Note: the PDK is modified. The flow below ran on IHP SG13G2 with a modified .lib file, in which the cells' delays, pin capacitances and power were randomly rescaled. The results are therefore not those of the original IHP SG13G2. The other PDK files (.lef, .gds, wire RC) are unchanged.

$ cat config.mk
export PLATFORM = ihp-sg13g2
export DESIGN_NAME = sipo_deserializer_flat
export DESIGN_NICKNAME = d
export VERILOG_FILES = /design/src/rtl/sipo_deserializer_if.sv /design/src/rtl/sipo_deserializer.sv /design/src/flat_wrapper.sv
export SDC_FILE = /design/constraint.sdc
export NUM_CORES = 1
export LEC_CHECK = 0
export ABC_AREA = 1
export BUFFER_PORTS_ARGS = -buffer_cell sg13g2_buf_4
export CAP_MARGIN = 40
export CORE_MARGIN = 20
export CORE_UTILIZATION = 51
export DETAILED_ROUTE_END_ITERATION = 8
export GPL_ROUTABILITY_DRIVEN = 0
export HOLD_SLACK_MARGIN = 0.06
export LIB_FILES = /design/modified/sg13g2_stdcell_typ_1p20V_25C.lib
export PLACE_DENSITY = 0.74
export SYNTH_ARGS = -nofsm -noshare
export SYNTH_HDL_FRONTEND = slang
export SYNTH_SLANG_ARGS = --single-unit
$ cat constraint.sdc
create_clock -name Clk -period 0.8 [get_ports Clk]
set_input_delay 0.08 -clock Clk [delete_from_list [all_inputs] [get_ports Clk]]
set_output_delay 0.08 -clock Clk [all_outputs]
set_load 0.005 [all_outputs]
$ cat src/rtl/sipo_deserializer_if.sv
// sipo_deserializer_if
// Bundles the serial input side and the parallel output side of the
// deserializer.
//   Sin, Sin_en : serial data line (idle 1) and its sample strobe
//   Ack         : consumer acknowledge for the held word
//   Pout        : received 8-bit word
//   Valid       : Pout holds an unacknowledged word
//   Parity_err  : parity result for the word on Pout
//   Frame_err   : one-cycle pulse on a bad stop bit
//   Busy        : high whenever the receiver is not idle
// master = producer/consumer side (testbench), slave = the deserializer.
interface sipo_deserializer_if;
  logic       Sin;
  logic       Sin_en;
  logic       Ack;
  logic [7:0] Pout;
  logic       Valid;
  logic       Parity_err;
  logic       Frame_err;
  logic       Busy;

  modport master (
    output Sin, Sin_en, Ack,
    input  Pout, Valid, Parity_err, Frame_err, Busy
  );

  modport slave (
    input  Sin, Sin_en, Ack,
    output Pout, Valid, Parity_err, Frame_err, Busy
  );
endinterface

$ cat src/rtl/sipo_deserializer.sv
// sipo_deserializer
// Serial-in / parallel-out receiver for frames of the form
//   start(0), d0..d7 (LSB first), even parity, stop(1).
// Sin is only examined on edges where Sin_en=1. A good frame is held on
// Pout with Valid=1 until Ack is sampled; frames arriving meanwhile are
// dropped silently. A bad stop bit pulses Frame_err and discards the word.
// Ports:
//   Clk   : rising-edge clock
//   Rst_n : asynchronous active-low reset
//   bus   : sipo_deserializer_if.slave (Sin/Sin_en/Ack in, Pout/Valid/
//           Parity_err/Frame_err/Busy out)
module sipo_deserializer (
  input  logic                  Clk,
  input  logic                  Rst_n,
  sipo_deserializer_if.slave    bus
);

  typedef enum logic [2:0] {
    S_IDLE, S_DATA, S_PARITY, S_STOP, S_HOLD
  } state_t;

  state_t     r_state,      w_state_nxt;
  logic [2:0] r_cnt,        w_cnt_nxt;
  logic [7:0] r_shreg,      w_shreg_nxt;
  logic       r_perr,       w_perr_nxt;
  logic [7:0] r_pout,       w_pout_nxt;
  logic       r_valid,      w_valid_nxt;
  logic       r_parity_err, w_parity_err_nxt;
  logic       r_frame_err,  w_frame_err_nxt;

  always_ff @(posedge Clk or negedge Rst_n) begin
    if (!Rst_n) begin
      r_state      <= S_IDLE;
      r_cnt        <= 3'd0;
      r_shreg      <= 8'h00;
      r_perr       <= 1'b0;
      r_pout       <= 8'h00;
      r_valid      <= 1'b0;
      r_parity_err <= 1'b0;
      r_frame_err  <= 1'b0;
    end else begin
      r_state      <= w_state_nxt;
      r_cnt        <= w_cnt_nxt;
      r_shreg      <= w_shreg_nxt;
      r_perr       <= w_perr_nxt;
      r_pout       <= w_pout_nxt;
      r_valid      <= w_valid_nxt;
      r_parity_err <= w_parity_err_nxt;
      r_frame_err  <= w_frame_err_nxt;
    end
  end

  always_comb begin
    w_state_nxt      = r_state;
    w_cnt_nxt        = r_cnt;
    w_shreg_nxt      = r_shreg;
    w_perr_nxt       = r_perr;
    w_pout_nxt       = r_pout;
    w_valid_nxt      = r_valid;
    w_parity_err_nxt = r_parity_err;
    w_frame_err_nxt  = 1'b0;          // pulse: only set for one edge

    case (r_state)
      S_IDLE: begin
        if (bus.Sin_en && !bus.Sin) begin
          w_state_nxt = S_DATA;
          w_cnt_nxt   = 3'd0;
        end
      end
      S_DATA: begin
        if (bus.Sin_en) begin
          // Right shift: after 8 samples the first (LSB) bit sits in [0].
          w_shreg_nxt = {bus.Sin, r_shreg[7:1]};
          w_cnt_nxt   = r_cnt + 3'd1;   // 7 -> 0 wraps as we leave DATA
          if (r_cnt == 3'd7)
            w_state_nxt = S_PARITY;
        end
      end
      S_PARITY: begin
        if (bus.Sin_en) begin
          w_perr_nxt  = (^r_shreg) ^ bus.Sin;
          w_state_nxt = S_STOP;
        end
      end
      S_STOP: begin
        if (bus.Sin_en) begin
          if (bus.Sin) begin
            w_pout_nxt       = r_shreg;
            w_parity_err_nxt = r_perr;
            w_valid_nxt      = 1'b1;
            w_state_nxt      = S_HOLD;
          end else begin
            w_frame_err_nxt  = 1'b1;
            w_state_nxt      = S_IDLE;
          end
        end
      end
      S_HOLD: begin
        // Serial input is deliberately ignored while a word is held.
        if (bus.Ack) begin
          w_valid_nxt = 1'b0;
          w_state_nxt = S_IDLE;
        end
      end
      default: w_state_nxt = S_IDLE;
    endcase
  end

  assign bus.Pout       = r_pout;
  assign bus.Valid      = r_valid;
  assign bus.Parity_err = r_parity_err;
  assign bus.Frame_err  = r_frame_err;
  assign bus.Busy       = (r_state != S_IDLE);

endmodule

$ cat src/flat_wrapper.sv
// flat-port wrapper written by rule: the top's interface ports become plain ports
module sipo_deserializer_flat 
  (Clk, Rst_n, bus_Sin, bus_Sin_en, bus_Ack, bus_Pout, bus_Valid, bus_Parity_err, bus_Frame_err, bus_Busy);
  sipo_deserializer_if bus_i ();
  input  logic Clk;
  input  logic Rst_n;
  input wire logic [$bits(bus_i.Sin)-1:0] bus_Sin;
  input wire logic [$bits(bus_i.Sin_en)-1:0] bus_Sin_en;
  input wire logic [$bits(bus_i.Ack)-1:0] bus_Ack;
  output wire logic [$bits(bus_i.Pout)-1:0] bus_Pout;
  output wire logic [$bits(bus_i.Valid)-1:0] bus_Valid;
  output wire logic [$bits(bus_i.Parity_err)-1:0] bus_Parity_err;
  output wire logic [$bits(bus_i.Frame_err)-1:0] bus_Frame_err;
  output wire logic [$bits(bus_i.Busy)-1:0] bus_Busy;
  assign bus_i.Sin = bus_Sin;
  assign bus_i.Sin_en = bus_Sin_en;
  assign bus_i.Ack = bus_Ack;
  assign bus_Pout = bus_i.Pout;
  assign bus_Valid = bus_i.Valid;
  assign bus_Parity_err = bus_i.Parity_err;
  assign bus_Frame_err = bus_i.Frame_err;
  assign bus_Busy = bus_i.Busy;
  sipo_deserializer u_core (.Clk(Clk), .Rst_n(Rst_n), .bus(bus_i));
endmodule
$ cat ihp-sg13g2_excerpts/config.mk
# Some lines of ihp-sg13g2/config.mk
# The design's config.mk overrides what is set with ?=.
export DONT_USE_CELLS += \
sg13g2_lgcp_1 \
sg13g2_sighold \
sg13g2_slgcp_1 \
sg13g2_dfrbp_2
export IO_PLACER_V ?= Metal2
export IO_PLACER_H ?= Metal3
export MIN_ROUTING_LAYER    ?= Metal2
export MAX_ROUTING_LAYER    ?= Metal5
$ cat ihp-sg13g2_excerpts/tech.lef
# Some lines of ihp-sg13g2/lef/sg13g2_tech.lef
LAYER Metal2
  TYPE ROUTING ;
  DIRECTION VERTICAL ;
  PITCH 0.48 ;
  WIDTH 0.20 ;
END Metal2
LAYER Metal3
  TYPE ROUTING ;
  DIRECTION HORIZONTAL ;
  PITCH 0.42 ;
  WIDTH 0.20 ;
END Metal3
LAYER Metal4
  TYPE ROUTING ;
  DIRECTION VERTICAL ;
  PITCH 0.48 ;
  WIDTH 0.20 ;
END Metal4
LAYER Metal5
  TYPE ROUTING ;
  DIRECTION HORIZONTAL ;
  PITCH 0.42 ;
  WIDTH 0.20 ;
END Metal5
# Some lines of ihp-sg13g2/lef/sg13g2_stdcell.lef
SITE CoreSite
  CLASS CORE ;
  SIZE 0.48 BY 3.78 ;
END CoreSite
$ cat ihp-sg13g2_excerpts/setRC.tcl
# Some lines of ihp-sg13g2/setRC.tcl
# Resistance in kohm and capacitance in pF, per um of wire. Final timing uses extracted values instead.
set_layer_rc -layer Metal2 -resistance 2.53519E-03 -capacitance 1.69121E-04
set_layer_rc -layer Metal3 -resistance 1.54329E-03 -capacitance 1.82832E-04
set_layer_rc -layer Metal4 -resistance 6.31424E-04 -capacitance 1.66454E-04
set_layer_rc -layer Metal5 -resistance 6.84051E-04 -capacitance 8.57431E-05
set_wire_rc -signal -resistance 2.07259E-03 -capacitance 1.73072E-04
set_wire_rc -clock -resistance 2.48603E-03 -capacitance 1.44812E-04
$ cat ihp-sg13g2_excerpts/modified/cells.lib
/* Modified .lib (not the original IHP SG13G2 values) */
/* Excerpt of the modified library that the flow read. Cells: for some kinds of gate, the type with
   the most total area after synthesis (run 1). Some cells of the worst setup path after synthesis
   (run 1) are included. Some of that path's arcs have their delay table, with only the index points
   near the path's slews and loads. Where several tables fit an arc's edges, the slowest sets its
   delay; tables that set no delay on this path are left out. Further tables are examples, with
   their first few index points only. Other cells, attributes and tables are omitted. */
/* /design/modified/sg13g2_stdcell_typ_1p20V_25C.lib (modified) */
library (sg13g2_stdcell_typ_1p20V_25C) {
  delay_model : table_lookup;
  capacitive_load_unit (1,pf);
  leakage_power_unit : "1pW";
  time_unit : "1ns";
  voltage_unit : "1V";
  nom_voltage : 1.2;
  power_lut_template (POWER_7x7ds1) {
    variable_1 : input_transition_time;
    variable_2 : total_output_net_capacitance;
  }
  lu_table_template (TIMING_DELAY_7x7ds1) {
    variable_1 : input_net_transition;
    variable_2 : total_output_net_capacitance;
  }
  power_lut_template (passive_POWER_7x1ds1) {
    variable_1 : input_transition_time;
  }
  cell (sg13g2_a21oi_1) {
    area : 9.072;
    cell_leakage_power : 151.11;
    pin (Y) {
      direction : "output";
      function : "!((A1*A2)+B1)";
    }
    pin (A1) {
      direction : "input";
      capacitance : 0.0022303;
    }
    pin (A2) {
      direction : "input";
      capacitance : 0.00225662;
    }
    pin (B1) {
      direction : "input";
      capacitance : 0.00212993;
    }
  }
  cell (sg13g2_a22oi_1) {
    area : 10.8486;
    pin (Y) {
      direction : "output";
      function : "!((A1*A2)+(B1*B2))";
      timing () {
        related_pin : "A1";
        timing_sense : negative_unate;
        timing_type : combinational;
        when : "(A2 * B1)";
        cell_rise (TIMING_DELAY_7x7ds1) {
          index_1 ("0.0186, 0.0966");
          index_2 ("0.001, 0.0234");
          values ( \
            "0.045964, 0.157717", \
            "0.0697238, 0.186028" \
          );
        }
      }
    }
    pin (A1) {
      direction : "input";
      capacitance : 0.00229667;
    }
    pin (A2) {
      direction : "input";
      capacitance : 0.00229081;
    }
    pin (B1) {
      direction : "input";
      capacitance : 0.00224802;
    }
    pin (B2) {
      direction : "input";
      capacitance : 0.00223139;
    }
  }
  cell (sg13g2_and2_1) {
    area : 9.072;
    cell_leakage_power : 94.9509;
    pin (X) {
      direction : "output";
      function : "(A*B)";
      timing () {
        related_pin : "A";
        timing_sense : positive_unate;
        timing_type : combinational;
        cell_rise (TIMING_DELAY_7x7ds1) {
          index_1 ("0.0186, 0.0966, 0.174");
          index_2 ("0.001, 0.0234, 0.039");
          values ( \
            "0.0444193, 0.0905049, 0.119786", \
            "0.0659864, 0.112724, 0.141954", \
            "0.0801394, 0.127431, 0.156812" \
          );
        }
      }
    }
    pin (A) {
      direction : "input";
      capacitance : 0.00233916;
    }
    pin (B) {
      direction : "input";
      capacitance : 0.00233323;
    }
  }
  cell (sg13g2_buf_4) {
    area : 14.5152;
    pin (X) {
      direction : "output";
      function : "A";
      timing () {
        related_pin : "A";
        timing_sense : positive_unate;
        timing_type : combinational;
        cell_fall (TIMING_DELAY_7x7ds1) {
          index_1 ("0.0186, 0.0966");
          index_2 ("0.001, 0.0936, 0.156");
          values ( \
            "0.0443357, 0.0899187, 0.115062", \
            "0.07089, 0.117189, 0.142444" \
          );
        }
      }
    }
    pin (A) {
      direction : "input";
      capacitance : 0.00259151;
    }
  }
  cell (sg13g2_buf_8) {
    area : 23.5872;
    cell_leakage_power : 845.082;
    pin (X) {
      direction : "output";
      function : "A";
      timing () {
        related_pin : "A";
        timing_sense : positive_unate;
        timing_type : combinational;
        cell_fall (TIMING_DELAY_7x7ds1) {
          index_1 ("0.0186, 0.0966, 0.174");
          index_2 ("0.001, 0.1872");
          values ( \
            "0.044759, 0.0912946", \
            "0.0711406, 0.118535", \
            "0.0887053, 0.137636" \
          );
        }
      }
    }
    pin (A) {
      direction : "input";
      capacitance : 0.00599605;
    }
  }
  cell (sg13g2_dfrbpq_1) {
    area : 48.9888;
    cell_leakage_power : 372.677;
    pin (Q) {
      direction : "output";
      function : "IQ";
      timing () {
        related_pin : "CLK";
        timing_sense : non_unate;
        timing_type : rising_edge;
        cell_rise (TIMING_DELAY_7x7ds1) {
          index_1 ("0.0186, 0.0966");
          index_2 ("0.001, 0.0234");
          values ( \
            "0.126613, 0.17946", \
            "0.157045, 0.210359" \
          );
        }
      }
    }
    pin (CLK) {
      direction : "input";
      capacitance : 0.00274198;
      internal_power () {
        rise_power (passive_POWER_7x1ds1) {
          index_1 ("0.0186, 0.0966, 0.174");
          values ( \
            "0.0144713, 0.0139653, 0.0139998" \
          );
        }
      }
    }
    pin (D) {
      direction : "input";
      capacitance : 0.00140542;
    }
    pin (RESET_B) {
      direction : "input";
      capacitance : 0.00503579;
    }
    ff (IQ,IQN) {
      clear : "RESET_B'";
      clocked_on : "CLK";
      next_state : "D";
    }
  }
  cell (sg13g2_inv_1) {
    area : 5.4432;
    cell_leakage_power : 55.4428;
    pin (Y) {
      direction : "output";
      function : "!(A)";
      timing () {
        related_pin : "A";
        timing_sense : negative_unate;
        timing_type : combinational;
        cell_rise (TIMING_DELAY_7x7ds1) {
          index_1 ("0.0186, 0.0966, 0.174");
          index_2 ("0.001, 0.0234, 0.039");
          values ( \
            "0.0162461, 0.0670686, 0.101228", \
            "0.0314684, 0.100629, 0.13615", \
            "0.0390728, 0.127214, 0.166877" \
          );
        }
      }
    }
    pin (A) {
      direction : "input";
      capacitance : 0.00278143;
    }
  }
  cell (sg13g2_mux2_1) {
    area : 18.144;
    cell_leakage_power : 270.973;
    pin (X) {
      direction : "output";
      function : "(!S*A0)+(S*A1)";
      timing () {
        related_pin : "A0";
        timing_sense : positive_unate;
        timing_type : combinational;
        cell_rise (TIMING_DELAY_7x7ds1) {
          index_1 ("0.0186, 0.0966, 0.174");
          index_2 ("0.001, 0.0234");
          values ( \
            "0.0653205, 0.123709", \
            "0.0946831, 0.153347", \
            "0.114664, 0.174066" \
          );
        }
      }
    }
    pin (A0) {
      direction : "input";
      capacitance : 0.00230786;
    }
    pin (A1) {
      direction : "input";
      capacitance : 0.00239423;
    }
    pin (S) {
      direction : "input";
      capacitance : 0.00419176;
    }
  }
  cell (sg13g2_nand2_1) {
    area : 7.2576;
    cell_leakage_power : 58.4968;
    pin (Y) {
      direction : "output";
      function : "!(A*B)";
      internal_power () {
        related_pin : "B";
        rise_power (POWER_7x7ds1) {
          index_1 ("0.0186, 0.0966, 0.174");
          index_2 ("0.001, 0.0234, 0.039");
          values ( \
            "0.00339513, 0.00365192, 0.00360896", \
            "0.00312961, 0.00341498, 0.00342403", \
            "0.0033321, 0.00330765, 0.00337224" \
          );
        }
      }
    }
    pin (A) {
      direction : "input";
      capacitance : 0.0023376;
    }
    pin (B) {
      direction : "input";
      capacitance : 0.00241228;
    }
  }
  cell (sg13g2_nand3_1) {
    area : 9.072;
    pin (Y) {
      direction : "output";
      function : "!(A*B*C)";
      timing () {
        related_pin : "C";
        timing_sense : negative_unate;
        timing_type : combinational;
        cell_fall (TIMING_DELAY_7x7ds1) {
          index_1 ("0.0186, 0.0966, 0.174");
          index_2 ("0.001, 0.0234");
          values ( \
            "0.0400058, 0.134759", \
            "0.058025, 0.156634", \
            "0.0699223, 0.175128" \
          );
        }
      }
    }
    pin (A) {
      direction : "input";
      capacitance : 0.00233261;
    }
    pin (B) {
      direction : "input";
      capacitance : 0.00243769;
    }
    pin (C) {
      direction : "input";
      capacitance : 0.00241313;
    }
  }
  cell (sg13g2_nand3b_1) {
    area : 12.7008;
    pin (Y) {
      direction : "output";
      function : "!(!A_N*B*C)";
      timing () {
        related_pin : "A_N";
        timing_sense : positive_unate;
        timing_type : combinational;
        cell_fall (TIMING_DELAY_7x7ds1) {
          index_1 ("0.0186, 0.0966");
          index_2 ("0.001, 0.0234, 0.039");
          values ( \
            "0.0533037, 0.14984, 0.215165", \
            "0.0753963, 0.171946, 0.237457" \
          );
        }
      }
    }
    pin (A_N) {
      direction : "input";
      capacitance : 0.00180027;
    }
    pin (B) {
      direction : "input";
      capacitance : 0.0024082;
    }
    pin (C) {
      direction : "input";
      capacitance : 0.00242177;
    }
  }
  cell (sg13g2_nor2_1) {
    area : 7.2576;
    cell_leakage_power : 56.388;
    pin (Y) {
      direction : "output";
      function : "!(A+B)";
      timing () {
        related_pin : "A";
        timing_sense : negative_unate;
        timing_type : combinational;
        cell_rise (TIMING_DELAY_7x7ds1) {
          index_1 ("0.0186, 0.0966");
          index_2 ("0.001, 0.0234");
          values ( \
            "0.030622, 0.126229", \
            "0.0478957, 0.148949" \
          );
        }
      }
    }
    pin (A) {
      direction : "input";
      capacitance : 0.00228051;
    }
    pin (B) {
      direction : "input";
      capacitance : 0.00218929;
    }
  }
  cell (sg13g2_o21ai_1) {
    area : 9.072;
    cell_leakage_power : 144.37;
    pin (Y) {
      direction : "output";
      function : "!((A1+A2)*B1)";
      timing () {
        related_pin : "A1";
        timing_sense : negative_unate;
        timing_type : combinational;
        cell_rise (TIMING_DELAY_7x7ds1) {
          index_1 ("0.0186, 0.0966, 0.174");
          index_2 ("0.001, 0.0234");
          values ( \
            "0.051468, 0.172193", \
            "0.0734182, 0.197145", \
            "0.0876907, 0.218499" \
          );
        }
      }
      internal_power () {
        related_pin : "B1";
        rise_power (POWER_7x7ds1) {
          index_1 ("0.0186, 0.0966, 0.174");
          index_2 ("0.001, 0.0234");
          values ( \
            "0.0017434, 0.00227209", \
            "0.00158552, 0.00202911", \
            "0.00173816, 0.0018802" \
          );
        }
      }
    }
    pin (A1) {
      direction : "input";
      capacitance : 0.00266352;
    }
    pin (A2) {
      direction : "input";
      capacitance : 0.00263907;
    }
    pin (B1) {
      direction : "input";
      capacitance : 0.00253561;
    }
  }
  cell (sg13g2_xnor2_1) {
    area : 14.5152;
    cell_leakage_power : 169.447;
    pin (Y) {
      direction : "output";
      function : "!(A^B)";
      timing () {
        related_pin : "A";
        timing_sense : non_unate;
        timing_type : combinational;
        cell_rise (TIMING_DELAY_7x7ds1) {
          index_1 ("0.0186, 0.0966, 0.174");
          index_2 ("0.001, 0.0234");
          values ( \
            "0.0369893, 0.126762", \
            "0.0557177, 0.148636", \
            "0.0673521, 0.16753" \
          );
        }
      }
    }
    pin (A) {
      direction : "input";
      capacitance : 0.00399147;
    }
    pin (B) {
      direction : "input";
      capacitance : 0.0036127;
    }
  }
}
The following results are with the modified .lib, not the original.
; ---- Word level (Yosys, flattened, before mapping)
; Cells that the tools add are included.
[totals]
register_bits = 26
input_bits = 5
output_inout_bits = 12
word_cells = 53
[classes]
n_addsub = 1
n_eq_ne = 12
muxes = 18
bitwise = 1
reduce_logical = 13
[ops]
columns = op, n
row1 = 3-bit 2-to-1 mux, 9
row2 = 3-bit case mux with 5 select lines, 1
row3 = "2-bit != test, second input constant", 5
row4 = 8-bit XOR reduction, 1
row5 = "3-bit by 2-bit equality test with 1-bit output, second input constant", 2
row6 = "3-bit equality test, second input constant", 2
row7 = 1-bit 2-to-1 mux, 6
row8 = 3-bit case mux with 2 select lines, 1
row9 = 3-bit AND reduction, 2
row10 = 6-bit AND reduction, 1
row11 = "2-bit by 1-bit != test with 1-bit output, second input constant", 2
row12 = 2-bit AND reduction, 2
row13 = 4-bit AND reduction, 1
row14 = 2-bit nonzero test, 2
row15 = "3-bit by 1-bit adder with 3-bit output, second input constant", 1
row16 = "3-bit by 1-bit equality test with 1-bit output, second input constant", 1
row17 = 3-bit zero test, 1
row18 = 3-bit nonzero test, 1
row19 = 1-bit case mux with 2 select lines, 1
row20 = 1-bit logical AND, 1
row21 = 1-bit zero test, 1
row22 = 1-bit bitwise XOR, 1

; ---- Logic depth before layout (Yosys ltp)
; Gate-level depths: netlist (run 1).
[logic_depth]
depth_word = 4
ltp_mapped = 9
ltp_nobuf = 9

; ---- Least setup slack after synthesis (run 1)
; No wires, ideal clock.
[synth_path]
kind = reg-to-reg
from = register u_core.r_state[1]
to = register u_core.r_valid (netlist: u_core.bus.Valid)
setup_ns = 0.101
arrival_ns = 0.461
slack_ns = 0.239
stages_incl_launch_ff = 6
period_less_slack_ns = 0.561
path_cell_list = dfrbpq_1 > nand3_1 > nand3b_1 > buf_4 > buf_8 > a22oi_1
[synth_via]
elab_chain_cells = 3
word_cells_on_any_way = 8
classes_between = 5 x eq/ne / 1 x mux / 2 x reduce/logical
[synth_lines]
columns = item, line_no
row1 = start: declaration, sipo_deserializer.sv:22  ; state_t r_state, w_state_nxt;
row2 = start signal: assignment, sipo_deserializer.sv:42  ; r_state <= w_state_nxt;
row3 = 3-bit equality test or 3-bit by 2-bit equality test with 1-bit output (tied branches), sipo_deserializer.sv:63  ; case (r_state)
row4 = 2-bit != test (no line) or 2-bit nonzero test (tied branches), n/a
row5 = 4-bit AND reduction (no line), n/a
row6 = end signal: assignment, sipo_deserializer.sv:47  ; r_valid <= w_valid_nxt;
row7 = end: declaration, sipo_deserializer.sv:27  ; logic r_valid, w_valid_nxt;
; Parallel ways exist; a longest one is shown, timed or not.
; A chain may end at the register's enable or synchronous reset.

; ---- Worst setup path in the final report (run 1)
[layout_path]
from = input port bus_Sin
to = register u_core.r_state[1]
[layout_via]
elab_chain_cells = 4
[layout_lines]
columns = item, line_no
row1 = start: declaration, flat_wrapper.sv:7  ; input wire logic [$bits(bus_i.Sin)-1:0] bus_Sin;
row2 = 1-bit zero test, sipo_deserializer.sv:65  ; if (bus.Sin_en && !bus.Sin) begin
row3 = 1-bit logical AND, sipo_deserializer.sv:65
row4 = 2-bit by 1-bit != test with 1-bit output (no line), n/a
row5 = 6-bit AND reduction (no line), n/a
; No other way between the ends.

; ---- The excerpt's cells in the synthesized netlist (run 1)
[synth_cells_by_type]
columns = lib_cell, n, area_um2
row1 = dfrbpq_1, 26, 1273.7
row2 = nand2_1, 31, 225.0
row3 = o21ai_1, 17, 154.2
row4 = a21oi_1, 10, 90.7
row5 = inv_1, 16, 87.1
row6 = xnor2_1, 5, 72.6
row7 = buf_8, 2, 47.2
row8 = mux2_1, 2, 36.3
row9 = nand3_1, 4, 36.3
row10 = buf_4, 2, 29.0
row11 = nor2_1, 3, 21.8
row12 = nand3b_1, 1, 12.7
row13 = a22oi_1, 1, 10.8
row14 = and2_1, 1, 9.1
row15 = types not in the excerpt (10), 12, 128.8
row16 = all cells, 133, 2235.3

; ---- Slew, load and delay along the worst setup path after synthesis (run 1)
; No wires, ideal clock.
[synth_launch]
kind = reg-to-reg
launch_clk_at_ns = 0.0000
[synth_path_arcs]
columns = lib_cell, pins, edge_in_out, input_slew_ns, fanout, load_cap_pF, cell_delay_ns
row1 = dfrbpq_1, CLK -> Q, rise -> rise, 0.0000, 6, 0.0164, 0.1556
row2 = nand3_1, C -> Y, rise -> fall, 0.0618, 3, 0.0060, 0.0717
row3 = nand3b_1, A_N -> Y, fall -> fall, 0.0536, 1, 0.0025, 0.0696
row4 = buf_4, A -> X, fall -> fall, 0.0345, 9, 0.0280, 0.0631
row5 = buf_8, A -> X, fall -> fall, 0.0259, 10, 0.0245, 0.0531
row6 = a22oi_1, A1 -> Y, fall -> rise, 0.0178, 1, 0.0014, 0.0477
[synth_path_end]
arrival_ns = 0.4608
required_ns = 0.6994
slack_ns = 0.2386

The following results are with the modified .lib, not the original.
==> results of run 1 <==
-- cell type report --
class | instances | area [um2]
multi-input combinational | 84 | 773
fill | 208 | 1410
clock buffer | 5 | 45.4
inverter | 19 | 112
sequential | 26 | 1270
timing repair buffer | 30 | 354
clock inverter | 2 | 10.9
-- metal layers --
| layer | vias up | share of wire | track usage | wire length [um] |
|---|---|---|---|---|
| Metal2 | 380 | 0.55 | 0.122 | 1900 |
| Metal1 | 511 | - | - | - |
| Metal3 | 11 | 0.43 | 0.0737 | 1490 |
| Metal4 | 0 | 0.011 | 0 | 36 |
| Metal5 | - | 0 | 0 | 0 |
-- cell families (layout without fill, tap and decap cells) --
| kind of cell | after synthesis | in the layout | share of synthesized area |
|---|---|---|---|
| AND/OR/NAND/NOR | 47 | 47 | 0.170 |
| AO/OA/AOI/OAI | 29 | 29 | 0.121 |
| flip-flops | 26 | 26 | 0.570 |
| buffers and inverters | 23 | 56 | 0.0844 |
| XOR/XNOR | 6 | 6 | 0.0390 |
| multiplexers | 2 | 2 | 0.0162 |
-- flip-flops by register name, indices dropped and copies added (netlist names) --
register / flops
u_core.bus.Frame_err: 1
u_core.bus.Parity_err: 1
u_core.bus.Pout: 8
u_core.bus.Valid: 1
u_core.r_cnt: 3
u_core.r_perr: 1
u_core.r_shreg: 8
u_core.r_state: 3
-- stage by stage --
stage               utilization  instances  instance area (um2)
detailed placement        0.620        155                 2460
global placement          0.620        155                 2460
CTS                       0.638        163                 2540
finish                    0.646        166                 2570
global route              0.646        166                 2570
floorplan                     -        133                 2240
-- power groups by stage --
stage / registers [mW] / clock network [mW] / logic [mW]
2_1_floorplan: 3.44 / 0 / 0.996
3_3_place_gp: 3.48 / 0 / 1.53
3_5_place_dp: 3.49 / 0 / 1.59
4_1_cts: 3.45 / 0.464 / 1.60
5_1_grt: 3.49 / 0.510 / 1.81
6_report: 3.45 / 0.447 / 1.59
-- synth_stat cells --
library cell  count  area [um2]
dfrbpq_1         26        1270
xor2_1            1        14.5
nor2_2            1        10.9
a21oi_1          10        90.7
inv_2             2        14.5
nand2_2           1        10.9
xnor2_1           5        72.6
nor3_1            2        18.1
nand3b_1          1        12.7
a22oi_1           1        10.8
nor2b_1           1        9.07
and2_1            1        9.07
buf_8             2        47.2
inv_1            16        87.1
o21ai_1          17         154
nand3_1           4        36.3
buf_4             2        29.0
mux2_1            2        36.3
nor3_2            1        16.3
nand2b_1          1        9.07
inv_4             1        10.9
nor2_1            3        21.8
nand2_1          31         225
a21oi_2           1        14.5
-- final timing paths --
| path | depth (start not counted) | slack (ns) | end |
|---|---|---|---|
| setup / recovery | 7 | 0.13 | u_core.r_state[1]$_DFFE_PN0P_ |
| hold / removal | 1 | 0.08 | u_core.r_shreg[3]$_DFFE_PN0P_ |
| setup reg to reg | 5 | 0.14 | u_core.bus.Pout[5]$_DFFE_PN0P_ |
| hold reg to reg | 2 | 0.22 | u_core.bus.Pout[5]$_DFFE_PN0P_ |
| max in group asynchronous | 2 | 0.55 | u_core.r_cnt[2]$_DFFE_PN0P_ |
| min in group Clk | 3 | 0.08 | u_core.bus.Frame_err$_DFF_PN0_ |
-- what timing repair did --
item	4_1_cts	5_1_grt
endpoints found under the setup margin	0	3
setup buffers	0	2
endpoints found under the hold margin	1	1
hold buffers	1	1
==> results by group, run 1 <==
Hold path
  – Hold crit path type: in -> async

Timing
  – FMAX: ~1500 MHz
  – Setup_tns: 0 ns
  – Setup WS post-layout: 0.135 ns
  – RSZ-0062 raised after global routing: false
  – Final hold viol count: 0
  – Period utilization: 0.832
  – Worst Skew: 0.00682 ns
  – Hold_ws: 0.0755 ns
  – Pins Over Slew Limit: 0
  – Final setup violation count: 0
  – Relative slew slack: 0.950
  – Pins over their fanout limit: 0
  – Worst-margin pin slew: between 0.1 and 0.15 ns
  – Min Clock Period, post-route: approximately 0.67 ns

Power and ir drop
  – P_sw: ~1.1 mW
  – Leakage: between 80 and 90 nW
  – Logic pwr share: 0.289
  – Tot Pwr: between 5 and 6 mW
  – Int Pwr: 4.42 mW
  – Switching Fraction: 0.193
  – Power Density: approximately 2100 nW/um2
  – Clock network power share: 0.082
  – Maximum vdd drop: approximately 25000 uV
  – Part of the power in registers: 0.629

Yosys
  – Sequential fraction of the synthesis area: 0.570
  – Flop and latch count out of synthesis: 26
  – Distinct cells, synth: 24
  – Yosys warns: 1
  – Syn Area/Cell: approximately 17 um2
  – Synthesized area: 2240 um2
  – Synth Instances: 133
  – Net Count, Synth: about 140

Route
  – Post-route antenna net violation count: 0
  – Vias/cell: around 5.4
  – Routed wire length: 3420 um
  – Pre-antenna DRT Iters: 3
  – Initial DRC count: 33
  – Via Count: roughly 900
  – DRC: 0
  – DR WL/cell: between 20 and 25 um

Critical path
  – Peak fanout along the critical path: 5
  – Crit path arrival time: ~0.70 ns
  – Crit-path cells: dlygate4sd3_1 -> buf_4 -> a21oi_2 -> nor2b_1 -> nor3_2 -> nand2_1 -> o21ai_1
  – CP required: approximately 0.83 ns
  – Slowest Stage Delay on Critical Path: approximately 0.25 ns
  – FF-to-FF Start: u_core.r_state[1]$_DFFE_PN0P_
  – Crit-path slowest cell: dlygate4sd3_1
  – Crit path max-delay family: buffers and inverters
  – Critical Path Source: bus_Sin
  – Crit Path Class: in -> reg
  – Startpoint types: primary input
  – Crit path capture type: flip-flop
  – CP Buf/Inv Count: 2

Global route
  – Vias in the first global route: between 900 and 1000
  – First-pass GRT wire length: 5690 um
  – GRT Total Usage: 0.0473
  – Largest net degree at the start of global routing: 9
  – Antenna violations before repair: 0
  – Grt ovf: 0

Die
  – Initial core utilization: 0.562
  – Well-tap cell count: 0
  – Chip width: between 100 and 150 um
  – Die Span Y: about 110 um
  – Core footprint: 3980 um2
  – # IOs: 17
  – Die ar.: ~11000 um2
  – Row cnt: 16

Cells and area
  – Most common cell after layout, fill and taps aside: nand2_1
  – NumNets Final: ~170
  – Commonest cells after routing, fill and taps aside: nand2_1, dfrbpq_1, inv_1, o21ai_1, buf_4
  – Area delta synth->final: 14.9%
  – Layout cell share with drive strength beyond 1: 0.175
  – Ant. Diodes: 0

Clocking
  – Worst-Skew Late Latency: approximately 0.14 ns
  – TritonCTS clock tree: built
  – CTS clk-pin slew, worst paths: about 0.05 ns
  – Max clock buf depth: 2
  – Clock H-tree levels: 2
  – CTS Buf Count: 5
  – Root buffer cell: buf_2
  – Post-CTS resize count: 0
  – CTS Sinks: 26

Run status
  – Status: complete, no violations

Place
  – Place WS: between 0.09 and 0.1 ns
  – HPWL Detailed: around 2700 um
  – # port buffers: 16

Job
  – Max-capacitance violation count: 0
Power figures use the tool's default switching activity.
==> inputs of run 2 (changes only) <==
Settings changed: ABC_AREA 1 to 0.
The following results are with the modified .lib, not the original.
==> run 2 against run 1 <==
Compared with the run above: clock power shrank 2%; power increased by 2.9%; cell area is 5.2% lower; combinational power increased by 4%; flip-flop and latch count did not move; via count shrank 18%; critical path depth down 2; global-route usage fell by 0.62 points; maximum frequency fell by 4.5%; register-to-register slack got worse by 0.04 ns; critical endpoint is now u_core.bus.Pout[3]$_DFFE_PN0P_; highest routed layer unchanged.
==> results by group, run 2 <==
Route
  – Metal4 WL: around 13 um
  – Routed wire length: between 2000 and 3000 um
  – Metal2 WL: ~1400 um
  – Via Count: ~740
  – Initial DRC count: 26
  – DRC: 0
  – Metal3 routed WL: 1420 um
  – DR WL/cell: about 23 um
  – Pre-antenna DRT Iters: 4
  – Post-route antenna net violation count: 0
  – Vias/cell: 5.89

Timing
  – Min Clock Period, post-route: approximately 0.70 ns
  – Worst-margin pin slew: between 0.1 and 0.15 ns
  – Pins over their fanout limit: 0
  – Worst Skew: between 0.0015 and 0.002 ns
  – Relative slew slack: 0.947
  – FMAX: around 1400 MHz
  – Setup_tns: 0 ns
  – Period utilization: 0.871
  – Pins Over Slew Limit: 0
  – Final setup violation count: 0
  – RSZ-0062 raised after global routing: false
  – Final hold viol count: 0

Cells and area
  – NumNets Final: 130
  – Footprint of the multi-input gates: around 760 um2
  – Area delta synth->final: 16.0%
  – Fin util: 0.631
  – Fillers: between 150 and 200
  – Ant. Diodes: 0
  – Layout Cells excl Fill: approximately 130
  – Most common cell after layout, fill and taps aside: dfrbpq_1
  – Sequential Area: ~1300 um2
  – Layout cell share with drive strength beyond 1: 0.192
  – Commonest cells after routing, fill and taps aside: dfrbpq_1, mux2_1, buf_4, nand2_1, buf_2
  – Post-route cell area: 2440 um2

Die
  – Row cnt: 16
  – Chip width: 104 um
  – Die Span Y: approximately 100 um
  – Die ar.: 10900 um2
  – Well-tap cell count: 0
  – Initial core utilization: 0.544
  – # IOs: 17
  – Core footprint: approximately 3900 um2

Clocking
  – TritonCTS clock tree: built
  – Worst-Skew Late Latency: 0.13 ns
  – Clock H-tree levels: 2
  – Post-CTS setup buffer count: 0
  – CTS Sinks: 26
  – CTS clk-pin slew, worst paths: around 0.050 ns
  – Root buffer cell: buf_2
  – Max clock buf depth: 2
  – CTS Buf Count: 5

Yosys
  – Count leader, synth: dfrbpq_1
  – Sequential fraction of the synthesis area: 0.606
  – Yosys warns: 1
  – Flop and latch count out of synthesis: 26
  – Yosys top cell area share: 0.606
  – Commonest cells post-synth: dfrbpq_1, mux2_1, nand2_1
  – Ys flop type: dfrbpq_1
  – Synthesized area: approximately 2100 um2
  – Syn Area/Cell: 22.1 um2
  – Distinct cells, synth: 20
  – Net Count, Synth: 100
  – Synth area leader: dfrbpq_1
  – Synth area leaders: dfrbpq_1, mux2_1, xnor2_1
  – Synth Instances: 95

Global route
  – GRT Total Usage: 0.0411
  – First-pass GRT wire length: about 5000 um
  – Grt ovf: 0
  – Vias in the first global route: around 840
  – Largest net degree at the start of global routing: 9
  – Antenna violations before repair: 0

Critical path
  – Crit Path Class: reg -> reg
  – Startpoint types: flip-flop
  – Peak fanout along the critical path: 8
  – Crit path capture type: flip-flop
  – CP required: 0.84 ns
  – Crit path arrival time: about 0.73 ns

Place
  – HPWL Detailed: between 2000 and 2500 um
  – Post-Place Cell Area: 2350 um2
  – # port buffers: 16
  – Dpl cells: ~120

Power and ir drop
  – Tot Pwr: 5.64 mW
  – Maximum vdd drop: around 12000 uV
  – Power Density: ~2300 nW/um2
  – Leakage: ~87 nW

Job
  – Max-capacitance violation count: 0

Hold path
  – Hold crit path type: in -> reg

Run status
  – Status: complete, no violations
-- run 2: cell count changes in the layout (fill, tap and decap cells not counted), sizes merged, moves of 3 or more --
cell	change
o21ai	-13
mux2	+16
nand2b	+3
inv	-15
buf	-4
a21oi	-7
nand2	-24
-- run 2: stage by stage --
| stage | setup WS (ns) | hold WS [ns] |
|---|---|---|
| CTS | 0.0602 | 0.0622 |
| floorplan | 0.189 | 0.126 |
| detailed placement | 0.0747 | 0.199 |
| finish | 0.103 | 0.0801 |
| global placement | 0.138 | 0.191 |
| global route | 0.0274 | 0.0703 |
-- run 2: what timing repair did --
item / CTS / global route
hold buffers: 1 / 1
setup endpoints to repair: 0 / 6
hold endpoints to repair: 1 / 1
gates resized for setup: 0 / 1
-- run 2: per-layer routing --
layer / share of wire / GRT usage
Metal3: 0.50 / 0.0730
Metal2: 0.49 / 0.0938
Metal4: 0.0046 / 0
Metal5: 0 / 0
-- run 2: logic make-up (layout without fill, tap and decap cells) --
group | after synthesis | in the layout | share of synthesized area
AO/OA/AOI/OAI | 10 | 10 | 0.0449
XOR/XNOR | 8 | 8 | 0.0553
buffers and inverters | 7 | 37 | 0.0328
flip-flops | 26 | 26 | 0.606
multiplexers | 18 | 18 | 0.155
AND/OR/NAND/NOR | 26 | 26 | 0.105
-- run 2: path summary, 6_finish.rpt --
path	startpoint	end	slack, ns	cells after the start
worst max-delay path	u_core.r_state[0]$_DFFE_PN0P_	u_core.bus.Pout[3]$_DFFE_PN0P_	0.10	5
worst min-delay path	bus_Sin_en	u_core.bus.Frame_err$_DFF_PN0_	0.08	3
worst max register to register	u_core.r_state[0]$_DFFE_PN0P_	u_core.bus.Pout[3]$_DFFE_PN0P_	0.10	5
worst min register to register	u_core.r_state[2]$_DFFE_PN0P_	u_core.r_state[1]$_DFFE_PN0P_	0.23	1
max in group asynchronous	Rst_n	u_core.bus.Pout[2]$_DFFE_PN0P_	0.53	2
min in group asynchronous	Rst_n	u_core.r_shreg[1]$_DFFE_PN0P_	0.10	1
-- run 2: report_power, final --
group          total, mW  switching (mW)  internal [mW]
logic               1.66           0.405           1.26
clock network      0.436           0.241          0.196
registers           3.54           0.256           3.29
-- run 2: worst max-delay path, stage by stage (launching register included) --
cell	delay [ns]
dfrbpq_1	0.19
inv_1	0.05
nor2_2	0.05
nand4_1	0.10
buf_2	0.10
mux2_1	0.11
-- run 2: area by class of cell --
type | instances | share of cell area
Clock inverter | 2 | 0.00447
Sequential cell | 26 | 0.523
Clock buffer | 5 | 0.0186
Inverter | 4 | 0.00894
Timing Repair Buffer | 26 | 0.134
Multi-Input combinational cell | 62 | 0.311
==> inputs of run 3 (changes only) <==
Clock period 0.8 ns to 0.86 ns, I/O delays scaled along.
The following results are with the modified .lib, not the original.
==> run 3 against run 2 <==
Compared with the run above: sequential power is 7.1% lower; via count is 0.54% lower; cell area down 0.15%; first-iteration DRC count increased by 92%; cell count stayed put; clock-buffer cell count stayed put.
==> results by group, run 3 (same netlist as run 2, synthesis figures left out) <==
Route
  – Vias/cell: roughly 5.9
  – Initial DRC count: 50
  – DRC: 0
  – DR WL/cell: 23.7 um
  – Metal3 routed WL: around 1400 um
  – Metal4 WL: about 44 um
  – Via Count: approximately 730
  – Routed wire length: around 3000 um
  – Post-route antenna net violation count: 0
  – Pre-antenna DRT Iters: 4
  – Metal2 WL: 1560 um

Clocking
  – CTS Sinks: 26
  – Post-CTS setup buffer count: 0
  – Clock H-tree levels: 2
  – Worst-Skew Late Latency: ~0.13 ns
  – Max clock buf depth: 2
  – CTS Buf Count: 5
  – CTS clk-pin slew, worst paths: approximately 0.050 ns
  – TritonCTS clock tree: built
  – Root buffer cell: buf_2

Timing
  – Min Clock Period, post-route: 0.747 ns
  – Hold_ws: about 0.078 ns
  – Pins over their fanout limit: 0
  – Final hold viol count: 0
  – Worst-margin pin slew: about 0.14 ns
  – Worst Skew: 0.00331 ns
  – Setup_tns: 0 ns
  – RSZ-0062 raised after global routing: false
  – FMAX: approximately 1300 MHz
  – Relative slew slack: 0.944
  – Pins Over Slew Limit: 0
  – Final setup violation count: 0
  – Period utilization: 0.869
  – Setup WS post-layout: about 0.11 ns

Cells and area
  – Commonest cells after routing, fill and taps aside: dfrbpq_1, mux2_1, buf_4, nand2_1, buf_1
  – Area delta synth->final: 15.8%
  – Post-route cell area: between 2000 and 2500 um2
  – Layout cell share with drive strength beyond 1: 0.176
  – NumNets Final: 130
  – Ant. Diodes: 0
  – Most common cell after layout, fill and taps aside: dfrbpq_1

Critical path
  – Crit path capture type: flip-flop
  – R2r worst-path depth: 5
  – Worst R2R End: u_core.r_shreg[4]$_DFFE_PN0P_
  – Peak fanout along the critical path: 7
  – FF-to-FF Start: u_core.r_state[0]$_DFFE_PN0P_
  – Startpoint types: flip-flop
  – Crit Path Class: reg -> reg
  – Crit path arrival time: between 0.7 and 0.8 ns
  – CP required: around 0.9 ns
  – Reg-to-reg slack, setup: ~0.11 ns

Global route
  – Antenna violations before repair: 0
  – Vias in the first global route: 801
  – Largest net degree at the start of global routing: 9
  – First-pass GRT wire length: 5020 um
  – Grt ovf: 0
  – GRT Total Usage: 0.0433

Die
  – Core footprint: 3860 um2
  – Die ar.: between 10000 and 15000 um2
  – Die Span Y: ~100 um
  – # IOs: 17
  – Well-tap cell count: 0
  – Chip width: 104 um
  – Row cnt: 16
  – Initial core utilization: 0.544

Hold path
  – Hold endpoint: u_core.bus.Frame_err$_DFF_PN0_
  – Hold Startpoint: bus_Sin_en
  – Hold path depth: 3
  – Hold crit path type: in -> reg

Place
  – # port buffers: 16
  – Place WS: around 0.13 ns
  – Post-Place Cell Area: 2340 um2
  – HPWL Detailed: approximately 2300 um

Power and ir drop
  – Maximum vdd drop: 13400 uV
  – Power Density: approximately 2200 nW/um2
  – Clock network power share: 0.078
  – Logic pwr share: 0.296
  – Leakage: a little under 90 nW
  – P_sw: ~870 uW
  – Int Pwr: between 4 and 5 mW
  – Part of the power in registers: 0.626
  – Switching Fraction: 0.165

Job
  – Max-capacitance violation count: 0

Run status
  – Status: complete, no violations
run 3: cell count changes in the layout (fill, tap and decap cells not counted):
cell / delta
buf_1: +2
buf_2: -2
run 3: worst max-delay path, stage by stage, from the launching register on:
cell      delay [ns]
dfrbpq_1        0.19
inv_1           0.05
nor2_2          0.05
nand3_1         0.10
buf_1           0.13
mux2_1          0.13
run 3: layer usage:
| metal | vias up | share of wire | global-route usage |
|---|---|---|---|
| Metal4 | 0 | 0.015 | 0 |
| Metal1 | 405 | - | - |
| Metal5 | - | 0 | 0 |
| Metal2 | 317 | 0.53 | 0.112 |
| Metal3 | 10 | 0.46 | 0.0669 |
run 3: layout make-up:
cell class | count | area (um2)
inverters | 4 | 21.8
multi-input cells | 62 | 758
clock inverters | 2 | 10.9
fillers | 181 | 1430
clock buffers | 5 | 45.4
flip-flops and latches | 26 | 1270
repair buffers | 26 | 323
run 3: how the worst max path moves through the flow:
stage	from	to	slack (ns)
final	u_core.r_state[0]$_DFFE_PN0P_	u_core.r_shreg[4]$_DFFE_PN0P_	0.11
after detailed placement	u_core.r_state[0]$_DFFE_PN0P_	u_core.bus.Pout[4]$_DFFE_PN0P_	0.13
after global routing	u_core.r_state[0]$_DFFE_PN0P_	u_core.r_shreg[0]$_DFFE_PN0P_	0.04
after global placement	u_core.r_state[0]$_DFFE_PN0P_	u_core.bus.Pout[4]$_DFFE_PN0P_	0.13
after CTS	u_core.r_state[0]$_DFFE_PN0P_	u_core.bus.Pout[4]$_DFFE_PN0P_	0.12
after floorplan	u_core.r_state[0]$_DFFE_PN0P_	u_core.bus.Parity_err$_DFFE_PN0P_	0.25
run 3: timing repair:
| action | 4_1_cts | 5_1_grt |
|---|---|---|
| gates resized for setup | 0 | 0 |
| hold buffers | 2 | 0 |
| hold endpoints to repair | 2 | 0 |
run 3: power by group through the flow:
stage	Combinational [mW]	Clock, mW	Sequential, mW
6_report	1.56	0.411	3.29
2_1_floorplan	1.11	0	3.26
5_1_grt	1.69	0.472	3.35
3_5_place_dp	1.55	0	3.34
3_3_place_gp	1.54	0	3.31
4_1_cts	1.58	0.431	3.30
run 3: stage by stage:
| stage | util | total power, mW | std cells |
|---|---|---|---|
| 6_report | 0.630 | 5.26 | 125 |
| 5_1_grt | 0.630 | 5.51 | 125 |
| 4_1_cts | 0.630 | 5.31 | 125 |
| 3_5_place_dp | 0.607 | 4.90 | 116 |
| 3_3_place_gp | 0.607 | 4.85 | 116 |
| 2_1_floorplan | - | 4.37 | 95 |
